### config.mk
export PLATFORM = asap7
export DESIGN_NAME = gcr_write_byte_buffer
export DESIGN_NICKNAME = d
export VERILOG_FILES = /design/src/rtl/floppy_pkg.sv /design/src/rtl/sync_fifo_fwft.sv /design/src/rtl/gcr_write_byte_buffer.sv
export SDC_FILE = /design/constraint.sdc
export NUM_CORES = 1
export LEC_CHECK = 0
export BUFFER_PORTS_ARGS = -buffer_cell BUFx3_ASAP7_75t_R
export CAP_MARGIN = 20
export CORE_MARGIN = 1
export CORE_UTILIZATION = 40
export CORNER = TC
export DETAILED_ROUTE_END_ITERATION = 12
export PLACE_DENSITY = 0.62
export RECOVER_POWER = 50
export SLEW_MARGIN = 20
export SYNTH_ARGS = -nofsm -noshare
export SYNTH_HDL_FRONTEND = slang
export SYNTH_HIERARCHICAL = 1
export SYNTH_MINIMUM_KEEP_SIZE = 0
export SYNTH_SLANG_ARGS = --single-unit
export TNS_END_PERCENT = 1
### constraint.sdc
# times in ps, capacitances in fF
create_clock -name clk -period 770 [get_ports clk]
set_clock_uncertainty 20 [all_clocks]
set_input_delay 0 -clock clk [delete_from_list [all_inputs] [get_ports clk]]
set_output_delay 0 -clock clk [all_outputs]
set_load 1 [all_outputs]
### src/rtl/floppy_pkg.sv
// Shared constants for the floppy write path: GCR address-mark bytes and the
// state encoding of the address-mark detector.
package floppy_pkg;

  localparam logic [7:0] GCR_MARK0 = 8'hD5;
  localparam logic [7:0] GCR_MARK1 = 8'hAA;
  localparam logic [7:0] GCR_MARK2 = 8'h96;

  localparam logic [1:0] MARK_IDLE   = 2'd0;
  localparam logic [1:0] MARK_GOT_D5 = 2'd1;
  localparam logic [1:0] MARK_GOT_AA = 2'd2;

  typedef enum logic [1:0] {
    ST_IDLE   = MARK_IDLE,
    ST_GOT_D5 = MARK_GOT_D5,
    ST_GOT_AA = MARK_GOT_AA
  } mark_state_e;

endpackage

### src/rtl/sync_fifo_fwft.sv
// First-word-fall-through FIFO: the head entry is visible on o_dout whenever
// o_empty is low. Full/empty derive from the occupancy counter.
module sync_fifo_fwft #(
  parameter int DEPTH = 4,
  parameter int WIDTH = 9,
  parameter int AW    = $clog2(DEPTH)
) (
  input  logic             clk,
  input  logic             reset,
  input  logic             i_flush,
  input  logic             i_push,
  input  logic             i_pop,
  input  logic [WIDTH-1:0] i_din,
  output logic [WIDTH-1:0] o_dout,
  output logic [AW:0]      o_count,
  output logic             o_empty,
  output logic             o_full
);

  logic [WIDTH-1:0] r_mem [DEPTH];
  logic [AW-1:0]    r_wr_ptr;
  logic [AW-1:0]    r_rd_ptr;
  logic [AW:0]      r_count;

  // Pointers are exactly AW bits wide, so they wrap modulo DEPTH on their own.
  always_ff @(posedge clk) begin
    if (reset || i_flush) begin
      r_wr_ptr <= '0;
      r_rd_ptr <= '0;
      r_count  <= '0;
    end else begin
      if (i_push) r_wr_ptr <= r_wr_ptr + 1'b1;
      if (i_pop)  r_rd_ptr <= r_rd_ptr + 1'b1;
      unique case ({i_push, i_pop})
        2'b10:   r_count <= r_count + (AW+1)'(1);
        2'b01:   r_count <= r_count - (AW+1)'(1);
        default: r_count <= r_count;
      endcase
    end
  end

  always_ff @(posedge clk) begin
    if (i_push && !i_flush) r_mem[r_wr_ptr] <= i_din;
  end

  assign o_dout  = r_mem[r_rd_ptr];
  assign o_count = r_count;
  assign o_empty = (r_count == '0);
  assign o_full  = (r_count == (AW+1)'(DEPTH));

endmodule

### src/rtl/gcr_write_byte_buffer.sv
// Buffers bytes from the GCR write decoder for the MCU, tags the first byte
// after each sync run, detects the D5 AA 96 address mark and flags overflow.
module gcr_write_byte_buffer
  import floppy_pkg::*;
#(
  parameter int DEPTH = 4,
  parameter int AW    = 2
) (
  input  logic        clk,
  input  logic        reset,
  input  logic        writeEnable,
  input  logic [7:0]  byteIn,
  input  logic        byteValid,
  input  logic        syncSeen,
  output logic [7:0]  wrData,
  output logic        wrFirst,
  output logic        wrByteReady,
  input  logic        mcuAck,
  output logic        markFound,
  output logic        overflow,
  output logic [AW:0] fifoCount,
  output mark_state_e o_dbg_mark_state
);

  // MCU handshake: wrByteReady high means wrData/wrFirst hold the head byte;
  // a one-cycle mcuAck while wrByteReady is high consumes it, an ack while
  // wrByteReady is low does nothing.
  logic [8:0]  w_head;
  logic [AW:0] w_count;
  logic        w_empty;
  logic        w_full;
  logic        w_pop;
  logic        w_push;
  logic        w_drop;
  logic        w_tag;
  logic        w_mark_hit;
  mark_state_e w_mark_next;

  logic        r_first_pending;
  logic        r_overflow;
  logic        r_we_d;
  logic        r_mark_found;
  mark_state_e r_mark_state;

  assign w_pop  = mcuAck && !w_empty;
  assign w_push = byteValid && writeEnable && (!w_full || w_pop);
  assign w_drop = byteValid && writeEnable && w_full && !w_pop;
  // A sync arriving with a byte belongs to the byte after it.
  assign w_tag  = r_first_pending && !syncSeen;

  sync_fifo_fwft #(
    .DEPTH (DEPTH),
    .WIDTH (9),
    .AW    (AW)
  ) u_fifo (
    .clk     (clk),
    .reset   (reset),
    .i_flush (!writeEnable),
    .i_push  (w_push),
    .i_pop   (w_pop),
    .i_din   ({w_tag, byteIn}),
    .o_dout  (w_head),
    .o_count (w_count),
    .o_empty (w_empty),
    .o_full  (w_full)
  );

  always_ff @(posedge clk) begin
    if (reset) begin
      r_first_pending <= 1'b0;
      r_overflow      <= 1'b0;
      r_we_d          <= 1'b0;
    end else begin
      r_we_d <= writeEnable;
      if (!writeEnable)  r_first_pending <= 1'b0;
      else if (syncSeen) r_first_pending <= 1'b1;
      else if (w_push)   r_first_pending <= 1'b0;
      // Sticky across write-gate low; a fresh write gate clears it.
      if (w_drop)                         r_overflow <= 1'b1;
      else if (writeEnable && !r_we_d)    r_overflow <= 1'b0;
    end
  end

  always_ff @(posedge clk) begin
    if (reset) begin
      r_mark_state <= ST_IDLE;
      r_mark_found <= 1'b0;
    end else begin
      r_mark_state <= w_mark_next;
      r_mark_found <= w_mark_hit;
    end
  end

  // Dropped bytes still advance the detector: the mark is about the disk stream.
  always_comb begin
    w_mark_next = r_mark_state;
    w_mark_hit  = 1'b0;
    if (!writeEnable || syncSeen) begin
      w_mark_next = ST_IDLE;
    end else if (byteValid) begin
      unique case (r_mark_state)
        ST_IDLE:   w_mark_next = (byteIn == GCR_MARK0) ? ST_GOT_D5 : ST_IDLE;
        ST_GOT_D5: begin
          if (byteIn == GCR_MARK1)      w_mark_next = ST_GOT_AA;
          else if (byteIn == GCR_MARK0) w_mark_next = ST_GOT_D5;
          else                          w_mark_next = ST_IDLE;
        end
        ST_GOT_AA: begin
          if (byteIn == GCR_MARK2) begin
            w_mark_next = ST_IDLE;
            w_mark_hit  = 1'b1;
          end else if (byteIn == GCR_MARK0) begin
            w_mark_next = ST_GOT_D5;
          end else begin
            w_mark_next = ST_IDLE;
          end
        end
        default:   w_mark_next = ST_IDLE;
      endcase
    end
  end

  assign wrByteReady      = !w_empty;
  assign wrData           = w_empty ? 8'h00 : w_head[7:0];
  assign wrFirst          = !w_empty && w_head[8];
  assign markFound        = r_mark_found;
  assign overflow         = r_overflow;
  assign fifoCount        = w_count;
  assign o_dbg_mark_state = r_mark_state;

endmodule

Word level (Yosys, flattened, before mapping) --
Memory sizes are Yosys's and may differ from the RTL's. A register that Yosys moved wholly into a read port is not among the register bits. Index checks and enable logic that the tools add are counted.
Word-level totals: register bits 13, latch bits 0, RAM bits 36, ROM bits 0, bits of input ports 14, logic and storage cells 65, memories kept 1
Operators by class: add/subtract/negate cells 4, $mul 0, div/mod/pow operators 0, order comparisons 0, equality and inequality tests 8, shifts and indexed selects 0, muxes and demuxes 15, bitwise operators 3, reduce and logical (&&, ||, !) cells 26
Memories:
- u_fifo.r_mem | words 4, bits a word 9, rd ports 1, clocked after Yosys merged registers in 1, wr ports 1, line sync_fifo_fwft.sv:20 | logic [WIDTH-1:0] r_mem [DEPTH];
Operators by type and width (count):
- $eq A8 B8 Y1 const B | 3
- $logic_and A1 B1 Y1 | 9
- $mux W1 | 8
- $mux W2 | 4
- $mux W8 | 1
- $logic_not A1 Y1 | 6
- $pmux W2 S3 | 1
- $pmux W3 S2 | 1
- $reduce_bool A2 Y1 | 3
- $add A2 B1 Y2 const B | 2
- $eq A2 B1 Y1 const B | 2
- $eq A2 B2 Y1 const B | 2
- $reduce_or A2 Y1 | 2
- $reduce_or A4 Y1 | 1
- $add A3 B1 Y3 const B | 1
- $eq A3 B3 Y1 const B | 1
- $logic_not A3 Y1 | 1
- $logic_or A1 B1 Y1 | 3
- $not A1 Y1 | 3
- $sub A3 B1 Y3 const B | 1
- $logic_not A2 Y1 | 1

Longest topological paths before layout --
Gate-level depths: netlist (run 1).
depth after elaboration 8, mapped depth 10, gate-level depth less buffers 8

Hierarchy --
The synthesis (run 1) kept the hierarchy.
By module, submodules not included:
- sync_fifo_fwft | times used 1, cells each 235, area an instance 30.603 µm²
- gcr_write_byte_buffer | times used 1, cells each 55, area an instance 5.642 µm²

Worst setup path before layout (run 1) --
No wires, ideal clock.
kind reg-to-reg, start point register u_fifo.r_count[1] (netlist: u_fifo/o_count[1]), end point memory u_fifo.r_mem[1][8], setup time 17.9 ps, arrival time 280.5 ps, setup slack 451.6 ps, stages on the path, launching flop included 10, path through DFFHQNx1 > AND3x1 > OA21x2 > NOR2x1 > INVx4 > OR4x1 > BUFx6f > BUFx12f > NAND2x2 > OA21x2
On the way: longest elaborated chain between the ends 8, elaborated cells between the ends (all ways) 10, classes of those cells eq/ne (1); mux (2); reduce/logical (7)
RTL lines:
- start: declaration | line sync_fifo_fwft.sv:23 | logic [AW:0] r_count;
- start signal: assignment | line sync_fifo_fwft.sv:35 | 2'b10: r_count <= r_count + (AW+1)'(1);
- start signal: assignment | line sync_fifo_fwft.sv:36 | 2'b01: r_count <= r_count - (AW+1)'(1);
- start signal: assignment | line sync_fifo_fwft.sv:37 | default: r_count <= r_count;
- $logic_not A3 Y1 | line sync_fifo_fwft.sv:48 | assign o_empty = (r_count == '0);
- named net w_empty | line gcr_write_byte_buffer.sv:30 | logic w_empty;
- $logic_not A1 Y1 | line gcr_write_byte_buffer.sv:45 | assign w_pop = mcuAck && !w_empty;
- $logic_and A1 B1 Y1 | line gcr_write_byte_buffer.sv:45
- $logic_or A1 B1 Y1 | line gcr_write_byte_buffer.sv:46 | assign w_push = byteValid && writeEnable && (!w_full || w_pop);
- $logic_and A1 B1 Y1 | line gcr_write_byte_buffer.sv:46
- named net w_push | line gcr_write_byte_buffer.sv:33 | logic w_push;
- $logic_and A1 B1 Y1 | line sync_fifo_fwft.sv:43 | if (i_push && !i_flush) r_mem[r_wr_ptr] <= i_din;
- $mux W1 | line sync_fifo_fwft.sv:43
- $mux W1 (not written as such) | line sync_fifo_fwft.sv:43
- end: declaration | line sync_fifo_fwft.sv:20
The timed path passes the listed nets, and every way through them passes these cells.

Worst setup path in the final report (run 1) --
start point register u_fifo.r_count[1] (netlist: u_fifo/o_count[1]), end point memory u_fifo.r_mem[2][4]
Same word-level chain as after synthesis.

==> results.md, run 1 <==
- Outcome: complete, no violations
- Clock Latency Late Sink: 57 ps
- I/O pins: 31
- First-pass DRT Iterations: 2
- Row count: 34
- Sequential area share after synthesis: 41.0%
- Antenna viol nets, final: 0
- Critical-path top delay cell: OR4x1
- Family with the most delay on the worst path: simple AND/OR/NAND/NOR gates
- Setup crit start kind: flop
- Main combinational cell family by area after synthesis: simple AND/OR/NAND/NOR gates
- CTS Buffer Depth: 2
- Total number of vias: 2590
- Routed wire per std cell: 1.47 µm
- Worst Setup End Kind: flop
- Die Width: 11.5 µm
- Sequential Power Share: 55.4%
- Mapped cell area: 36.2 µm²
- Fraction of the mapped netlist area in adder cells: 0%
- CTS Sinks: 51
- P_leak: 40.8 nW
- Slowest Stage Delay on Critical Path: 101 ps
- Worst Path Required: 795 ps
- M4 Track Usage GR: 2.18%
- Post-CTS setup buffer count: 0
- Commonest non-fill, non-tap cells in the layout: BUFx2 (84), DFFHQNx1 (51), INVx1 (42)
- Internal Power: 0.125 mW
- CP max FO: 18
- # DRC: 0
- NetSw: 0.0431 mW
- Layout area overhead: 21.0%
- M3 usage: 12.3%
- Post-Syn Nets: 304
- Switching share of power: 25.6%
- FMAX: 2540 MHz
- M2 usage: 14.3%
- Final Wtd Congestion: 0.529
- Setup TNS: 0 ps
- Area share of and/or/nand/nor cells after synthesis: 25.5%
- Crit path depth: 7
- Fraction of layout cells with a size suffix above 1: 45.2%
- Crit share post-route: 51.1%
- Port bufs: 30
- Cells on worst reg2reg path: 7
- Max Cap Viol: 0
- Final Routed Wirelength: 654 µm
- Htree depth: 2
- Pwr dens: 3830 mW/mm²
- WS Path Type: reg2reg
- Grt ovf: 0
- WL M4: 38 µm
- Cell Chain, Critical Path: AND3x1 -> OA21x2 -> NOR2x1 -> INVx1 -> OR4x1 -> NAND2x1 -> OA21x2
- Worst Path Buf+Inv: 1
- #FFs+latches synth: 51
- Min Clock Period, post-route: 394 ps
- Core area: 86.8 µm²
- Die Ht: 11.5 µm
- 1st-iter DRT viols: 54
- Fill cells: 481
- Min-delay worst type: in2reg
- Vias in the first global route: 2438
- Antenna cells: 0
- Yosys warns: 33
- Final hold viol count: 0
- Clock Power Share: 23.1%
- RSZ-0062 raised after global routing: no
- Worst hold path stage count: 6
- Avg Cell Area, Syn: 0.125 µm²
- Via density: 5.83
- Commonest non-fill, non-tap cell in the layout: BUFx2
- Wl on M2: 298 µm
- Die area: 133 µm²
- Worst VDD drop: 945 µV
- Xor/xnor share of the synthesized area: 0.885%
- CTS buffer count: 5
- Hpwl dp: 419 µm
- Hold_ws: 4.92 ps
- Wire length of the first global-routing pass: 1.09 mm
- Count of cell types in the netlist: 26
- Worst Path Arrival: 419 ps
- Layout Nets: 389
- Initial Util: 41.8%
- Relative slew margins: 45.3%
- M3 wire len: 302 µm
- Busiest grt layer: M2
- CTS clk-pin slew, worst paths: 44 ps
- Gate power share: 21.5%
- Syn Inst Count: 290
- CTS tree: built
- Tightest Pin Transition: 175 ps
- Clk root buf: BUFx2
- Largest net degree at the start of global routing: 37
- Complex-gate fraction of the synthesized area: 21.8%
- GRT Overall Usage: 6.22%
- Final Max Slew Viols: 0
- Final setup viols: 0
- CP dominant cell by count: OA21x2
-- logic make-up after synthesis --
group / Yosys count
xor gates and xnor gates: 2
and+or+nand+nor: 100
DFF: 51
buffers and inverters: 57
AOI/OAI and AO/OA: 80
-- flip-flops by register name, summed over array words and instances, names as in the netlist, named ones only --
| name | cells |
|---|---|
| u_fifo/r_rd_ptr | 2 |
| u_fifo/o_count | 3 |
| o_dbg_mark_state | 2 |
| overflow | 1 |
| r_we_d | 1 |
| markFound | 1 |
| r_first_pending | 1 |
| u_fifo/r_mem | 36 |
| u_fifo/r_wr_ptr | 2 |
-- cell usage after synthesis (all sizes together) --
| cell type | count | share of area [%] |
|---|---|---|
| OA211 | 10 | 3.2 |
| BUF | 14 | 5.4 |
| NOR3 | 1 | 0.44 |
| OAI21 | 1 | 0.32 |
| OA21 | 39 | 11 |
| OR3 | 2 | 0.48 |
| NOR2 | 24 | 5.8 |
| NAND2 | 39 | 9.9 |
| AND3 | 7 | 1.7 |
| AND5 | 2 | 0.64 |
| AO32 | 1 | 0.32 |
| OR4 | 5 | 1.4 |
| DFFHQN | 51 | 41 |
| AND2 | 14 | 3.4 |
| AO21 | 29 | 7.0 |
| INV | 43 | 5.3 |
| XNOR2 | 2 | 0.88 |
| AND4 | 6 | 1.8 |
-- path summary, 6_finish.rpt --
path | slack, ps | start | end
worst max-delay path | 376 | u_fifo/o_count[1]$_SDFFE_PP0P_ | u_fifo/r_mem[2][4]$_DFFE_PP_
worst min-delay path | 5 | reset | u_fifo/r_wr_ptr[1]$_SDFFE_PP0P_
worst max register to register | 376 | u_fifo/o_count[1]$_SDFFE_PP0P_ | u_fifo/r_mem[2][4]$_DFFE_PP_
worst min register to register | 44 | u_fifo/r_mem[3][1]$_DFFE_PP_ | u_fifo/r_mem[3][1]$_DFFE_PP_
-- worst min-delay path, cell delays in order --
cell	delay, ps
BUFx2	13
BUFx2	16
BUFx2	15
BUFx2	17
NOR2x1	20
AND3x1	21
-- power by group through the flow --
| stage | Combinational (mW) | Clock (mW) | Sequential [mW] |
|---|---|---|---|
| after floorplan | 0.0243 | 0 | 0.0962 |
| after global placement | 0.0298 | 0 | 0.0967 |
| after detailed placement | 0.0299 | 0 | 0.0967 |
| after CTS | 0.0367 | 0.0390 | 0.0932 |
| after global routing | 0.0381 | 0.0410 | 0.0936 |
| final | 0.0361 | 0.0389 | 0.0931 |
-- cell type report --
class | count | area [µm²] | share of cell area, %
Timing Repair Buffer | 92 | 6.93 | 15.8
Multi-Input combinational cell | 182 | 17.5 | 39.8
Clock buffer | 8 | 0.714 | 1.63
Sequential cell | 51 | 14.9 | 33.9
Inverter | 43 | 1.90 | 4.32
Tap cell | 68 | 1.98 | 4.52
-- layer usage --
layer | part of all wire (%) | vias to the layer above
M7 | 0 | -
M6 | 0 | 0
M5 | 2.0 | 0
M4 | 5.8 | 14
M3 | 46 | 87
M2 | 46 | 1377
M1 | - | 1112
-- per-stage QoR --
| step | total power, mW | setup WS, ps | utilization (%) | area (µm²) | cells |
|---|---|---|---|---|---|
| 6_report | 0.168 | 376 | 50.6 | 43.9 | 444 |
| 3_5_place_dp | 0.127 | 393 | 44.9 | 39.0 | 375 |
| 3_3_place_gp | 0.126 | 400 | 44.9 | 39.0 | 375 |
| 5_1_grt | 0.173 | 358 | 50.6 | 43.9 | 444 |
| 4_1_cts | 0.169 | 388 | 50.9 | 44.1 | 444 |
| 2_1_floorplan | 0.120 | 452 | - | 36.2 | 290 |
-- repair_timing --
action / in CTS / in global routing
hold buffers: 61 / 0
hold endpoints to repair: 51 / 0
resized for setup: 0 / 0
No activity file was read; power rests on OpenSTA's default activity.
==> run 2, diff against run 1 <==
--- a/config.mk
+++ b/config.mk
@@ -5,13 +5,14 @@
 export SDC_FILE = /design/constraint.sdc
 export NUM_CORES = 1
 export LEC_CHECK = 0
+export ABC_AREA = 1
 export BUFFER_PORTS_ARGS = -buffer_cell BUFx3_ASAP7_75t_R
 export CAP_MARGIN = 20
 export CORE_MARGIN = 1
 export CORE_UTILIZATION = 40
 export CORNER = TC
 export DETAILED_ROUTE_END_ITERATION = 12
-export PLACE_DENSITY = 0.62
+export PLACE_DENSITY = 0.64
 export RECOVER_POWER = 50
 export SLEW_MARGIN = 20
 export SYNTH_ARGS = -nofsm -noshare
==> constraint.sdc (replaced) <==
# times in ps, capacitances in fF
create_clock -name clk -period 340 [get_ports clk]
set_clock_uncertainty 20 [all_clocks]
set_input_delay 0 -clock clk [delete_from_list [all_inputs] [get_ports clk]]
set_output_delay 0 -clock clk [all_outputs]
set_load 1 [all_outputs]
==> run 2 against run 1 <==
Against the previous run:
- largest power group unchanged
- design area increased by 7.7%
- die area up 4.8%
- highest routed layer unchanged
- maximum frequency grew 21%
- register-to-register slack got worse by 360 ps
- utilization increased by 0.87 points
- largest cell class unchanged
- combinational power grew 110%
- global-route usage grew 0.25 points
==> results.md, run 2 <==
- Count of cell types in the netlist: 28
- Routed wire per std cell: 1.51 µm
- Tightest Pin Transition: 75.5 ps
- Final Routed Wirelength: 690 µm
- Worst Setup End Kind: flop
- M3 wire len: 354 µm
- Grt ovf: 0
- Vias in the first global route: 2565
- #FFs+latches synth: 51
- GRT Overall Usage: 6.47%
- Min Clock Period, post-route: 326 ps
- First-pass DRT Iterations: 3
- Worst Path Arrival: 351 ps
- Yosys top cell by area: DFFHQNx1
- Final hold viol count: 0
- Hpwl dp: 479 µm
- Commonest non-fill, non-tap cells in the layout: BUFx2 (82), NAND2x1 (60), DFFHQNx1 (51)
- Antenna cells: 0
- Initial Util: 41.7%
- Biggest register: u_fifo/r_mem
- 1st-iter DRT viols: 31
- Dpl cells: 386
- Via density: 5.68
- Outcome: complete, no violations
- P_leak: 44.6 nW
- Crit share post-route: 95.9%
- Relative slew margins: 76.4%
- CTS Buffer Depth: 2
- Yosys top cell area share: 38.8%
- Start of the worst register-to-register path: u_fifo/o_count[0]$_SDFFE_PP0P_
- Pwr dens: 8060 mW/mm²
- Wire length of the first global-routing pass: 1.15 mm
- I/O pins: 31
- CP max FO: 18
- Worst VDD drop: 2780 µV
- WL M4: 40 µm
- Commonest non-fill, non-tap cell in the layout: BUFx2
- Fin cells: 457
- Worst setup endpoint: u_fifo/r_mem[2][2]$_DFFE_PP_
- Setup crit start kind: flop
- Reg2Reg Setup Slack: 14 ps
- Avg Cell Area, Syn: 0.133 µm²
- Wl on M2: 273 µm
- Final setup viols: 0
- FMAX: 3070 MHz
- Htree depth: 2
- Largest register FFs: 36
- CTS Sinks: 51
- Layout Nets: 400
- Final Wtd Congestion: 0.528
- # DRC: 0
- Cells on worst reg2reg path: 12
- Total number of vias: 2597
- Dominant cells by area after synthesis: DFFHQNx1 (39%), NAND2x1 (14%), OAI21x1 (13%)
- Max Cap Viol: 0
- Asr flop ratio synth: 0%
- Setup TNS: 0 ps
- Final instance area: 47.2 µm²
- Worst Path Required: 365 ps
- Post-Syn Nets: 303
- Row count: 35
- Largest net degree at the start of global routing: 19
- RSZ-0062 raised after global routing: no
- Worst Setup SP: u_fifo/o_count[0]$_SDFFE_PP0P_
- Layout area overhead: 23.2%
- CTS tree: built
- Die Width: 11.8 µm
- Clk root buf: BUFx2
- Yosys warns: 33
- Ys flop type: DFFHQNx1
- Fraction of layout cells with a size suffix above 1: 37.7%
- Sequential area share after synthesis: 38.8%
- Die area: 139 µm²
- Die Ht: 11.8 µm
- Mapped cell area: 38.3 µm²
- CTS buffer count: 5
- Synth top cells by count: NAND2x1 (60), DFFHQNx1 (51), OAI21x1 (43)
- Placed Instance Area: 42.1 µm²
- Antenna viol nets, final: 0
- Top-count cell post-synth: NAND2x1
- RR Endpoint: u_fifo/r_mem[2][2]$_DFFE_PP_
- Final Max Slew Viols: 0
- Clock Latency Late Sink: 59 ps
- Post_cts resized: 0
- Core area: 91.9 µm²
- WS Path Type: reg2reg
- Min-delay worst type: in2reg
- Syn Inst Count: 289
- Port bufs: 30
- CTS clk-pin slew, worst paths: 47 ps
-- run 2: cell count changes in the layout (fill, tap and decap cells not counted), moves of 9 or more --
cell     previous run  this run
AOI21x1             0         9
NOR2x1             24         9
OA211x2            10         0
OA21x2             39         2
OAI21x1             1        43
NAND2x1            36        60
INVx1              42        18
-- run 2: metal layers --
layer / track usage, % / vias up / share of wire, %
M2: 13.8 / 1369 / 40
M3: 13.8 / 80 / 51
M4: 1.86 / 21 / 5.8
M6: 0 / 0 / 0
M7: 0 / - / 0
M1: - / 1127 / -
M5: 1.84 / 0 / 3.0
-- run 2: final cells by class --
type	instances	area, µm²
Multi-Input combinational cell	200	20.1
Timing Repair Buffer	103	8.12
Clock buffer	7	0.685
Fill cell	506	44.6
Inverter	25	1.39
Tap cell	70	2.04
Clock inverter	1	0.0729
Sequential cell	51	14.9
-- run 2: worst max-delay path, stage by stage (launching register included) --
cell and delay (ps):
DFFHQNx1 65, NAND2x1 27, NOR2x1 14, INVx1 14, AOI21x1 21, NOR2x2 20, INVx4 14, NOR2x2 14
AND3x1 28, BUFx6f 30, NAND2x2 11, BUFx2 21, OAI21x1 7
-- run 2: report_power, final --
part | switching, mW | total (mW) | internal, mW | leakage (nW)
Clock | 0.0595 | 0.0935 | 0.0340 | 0.861
Combinational | 0.0347 | 0.0743 | 0.0396 | 32.5
Sequential | 0.0117 | 0.213 | 0.201 | 11.2
-- run 2: logic make-up (layout without fill, tap and decap cells) --
group / Yosys count / in the layout / synth area share, %
buf+inv: 38 / 136 / 9.05
xor+xnor: 1 / 1 / 0.418
flops: 51 / 51 / 38.8
compound gates: 91 / 91 / 24.8
simple gates: 108 / 108 / 27.0
-- run 2: how the worst min path moves through the flow --
stage / startpoint / end / slack, ps / cells after the start
floorplan: reset / overflow$_SDFFE_PP0P_ / -25 / 1
global placement: reset / overflow$_SDFFE_PP0P_ / 0.2 / 2
detailed placement: reset / overflow$_SDFFE_PP0P_ / 0.1 / 2
CTS: reset / overflow$_SDFFE_PP0P_ / 9 / 7
global route: reset / overflow$_SDFFE_PP0P_ / 10 / 7
finish: syncSeen / o_dbg_mark_state[1]$_SDFFE_PP0P_ / 10 / 7
-- run 2: per-stage QoR --
stage          setup slack (ps)  total power [mW]  util [%]  hold WS [ps]
4_1_cts                    5.97             0.382      51.4          9.23
2_1_floorplan              7.24             0.268         -         -25.3
3_5_place_dp               19.7             0.286      45.8         0.126
5_1_grt                    1.31             0.391      51.4          10.1
3_3_place_gp               16.9             0.285      45.8         0.236
6_report                   14.1             0.381      51.4          9.80
-- run 2: repair_timing --
item,4_1_cts,5_1_grt
hold buffers,60,0
setup endpoints to repair,0,3
setup buffers,0,3
hold endpoints to repair,51,0
==> run 3, diff against run 2 <==
--- a/config.mk
+++ b/config.mk
@@ -11,9 +11,11 @@
 export CORE_MARGIN = 1
 export CORE_UTILIZATION = 40
 export CORNER = TC
+export CTS_BUF_LIST = BUFx8_ASAP7_75t_R
 export DETAILED_ROUTE_END_ITERATION = 12
 export PLACE_DENSITY = 0.64
 export RECOVER_POWER = 50
+export SETUP_SLACK_MARGIN = 30.0
 export SLEW_MARGIN = 20
 export SYNTH_ARGS = -nofsm -noshare
 export SYNTH_HDL_FRONTEND = slang
==> run 3 against run 2 <==
Against the previous run:
- power is 4.7% higher
- final cell count is 0.22% lower
- non-clock buffer count is 1 lower
- sequential power hardly changed
- largest power group unchanged
- highest routed layer unchanged
==> results.md, run 3 (synthesis gave the netlist of run 2 again) <==
- Outcome: complete, no violations
- Final Util: 51.9%
- Critical-path top delay cell: DFFHQNx1
- Hpwl dp: 466 µm
- CTS buffer count: 5
- CTS clk-pin slew, worst paths: 18 ps
- Port bufs: 30
- Worst Path Required: 359 ps
- Slowest Stage Delay on Critical Path: 56 ps
- NetSw: 0.104 mW
- CP max FO: 11
- Min-delay worst type: in2reg
- Vias in the first global route: 2587
- Clk root buf: BUFx8
- Final Max Slew Viols: 0
- Final WS setup: 31.2 ps
- Cell Chain, Critical Path: NAND2x1 -> NOR2x1 -> INVx2 -> BUFx2 -> AND2x2 -> INVx2 -> BUFx2 -> AOI21x1 -> NOR3x1 -> NOR2x1
- CTS tree: built
- Sequential Power Share: 53.9%
- Family with the most delay on the worst path: simple AND/OR/NAND/NOR gates
- Wire length of the first global-routing pass: 1.15 mm
- Hold_ws: 0.911 ps
- Relative slew margins: 77.5%
- M3 wire len: 346 µm
- Final Routed Wirelength: 672 µm
- CTS Buffer Depth: 2
- Dpl ws: 20.3 ps
- Worst VDD drop: 3070 µV
- Setup crit start kind: flop
- Switching share of power: 26.1%
- Die Ht: 11.8 µm
- Routed wire per std cell: 1.47 µm
- Worst Setup End Kind: flop
- WL M4: 32 µm
- Largest register FFs: 36
- Commonest non-fill, non-tap cells in the layout: NAND2x1 (60), BUFx2 (59), DFFHQNx1 (51)
- I/O pins: 31
- GRT Overall Usage: 6.30%
- Die area: 139 µm²
- Crit share post-route: 90.8%
- Die Width: 11.8 µm
- Worst Path Buf+Inv: 4
- Antenna viol nets, final: 0
- Final hold viol count: 0
- Final setup viols: 0
- DR top layer: M5
- Largest net degree at the start of global routing: 19
- Commonest non-fill, non-tap cell in the layout: NAND2x1
- Layout area overhead: 24.3%
- Htree depth: 2
- Internal Power: 0.294 mW
- Grt ovf: 0
- Via density: 5.68
- Final instance area: 47.6 µm²
- Total number of vias: 2591
- Fraction of layout cells with a size suffix above 1: 36.8%
- Initial Util: 41.7%
- Worst Path Arrival: 327 ps
- Core area: 91.9 µm²
- Min Clock Period, post-route: 309 ps
- # DRC: 0
- RSZ-0062 raised after global routing: yes
- First-pass DRT Iterations: 2
- Wl on M2: 275 µm
- P_leak: 46.9 nW
- Row count: 35
- WS Path Type: reg2reg
- 1st-iter DRT viols: 28
- Gate power share: 18.1%
- FMAX: 3240 MHz
- Clock Power Share: 28.0%
- Antenna cells: 0
- Tightest Pin Transition: 72.0 ps
- Clock Latency Late Sink: 49 ps
- Biggest register: u_fifo/r_mem
- Pwr dens: 8360 mW/mm²
- Max Cap Viol: 0
- Layout Nets: 399
- Final Wtd Congestion: 0.527
- Placed Instance Area: 42.1 µm²
- CTS Sinks: 51
- Setup TNS: 0 ps
run 3: what timing repair did:
item | in CTS | in global routing
hold buffers | 40 | 0
setup buffers | 4 | 18
pin swaps | 1 | 2
resized for setup | 0 | 1
setup endpoints to repair | 33 | 33
endpoints found under the hold margin | 50 | 0
cloned | 0 | 0
run 3: layout make-up:
| type | count | area, µm² |
|---|---|---|
| Clock buffer | 5 | 0.875 |
| Clock inverter | 3 | 0.190 |
| Fill cell | 522 | 44.2 |
| Inverter | 25 | 1.31 |
| Multi-Input combinational cell | 200 | 20.0 |
| Sequential cell | 51 | 14.9 |
| Tap cell | 70 | 2.04 |
| Timing Repair Buffer | 102 | 8.35 |
run 3: final timing paths:
kind              slack [ps]                             end  cells after the start                            from
setup reg to reg          31  u_fifo/o_count[1]$_SDFFE_PP0P_                     10  u_fifo/o_count[0]$_SDFFE_PP0P_
hold / removal           0.9    r_first_pending$_SDFFE_PP0P_                      6                          mcuAck
hold reg to reg           31    u_fifo/r_mem[3][5]$_DFFE_PP_                      1    u_fifo/r_mem[3][5]$_DFFE_PP_
setup / recovery          31  u_fifo/o_count[1]$_SDFFE_PP0P_                     10  u_fifo/o_count[0]$_SDFFE_PP0P_
run 3: worst reg2reg max path: cells and delay by family (launching register included):
kind / cells / stage delay [ps]
AO/OA/AOI/OAI: 1 / 23
buffers and inverters: 4 / 84
flip-flops: 1 / 56
AND/OR/NAND/NOR: 5 / 115
run 3: power by group through the flow:
stage               Sequential, mW  Combinational, mW  Clock, mW
floorplan                    0.220             0.0479          0
global placement             0.221             0.0641          0
detailed placement           0.221             0.0643          0
CTS                          0.215             0.0730      0.113
global route                 0.215             0.0766      0.118
finish                       0.215             0.0723      0.111
run 3: layer usage:
layer | vias up | GRT usage [%]
M2 | 1376 | 13.7
M6 | 0 | 0
M5 | 0 | 1.71
M7 | - | 0
M3 | 69 | 13.4
M1 | 1125 | -
M4 | 21 | 1.72
run 3: per-stage QoR:
step,cells,power (mW)
2_1_floorplan,289,0.268
3_3_place_gp,386,0.285
3_5_place_dp,386,0.286
4_1_cts,438,0.401
5_1_grt,456,0.410
6_report,456,0.398
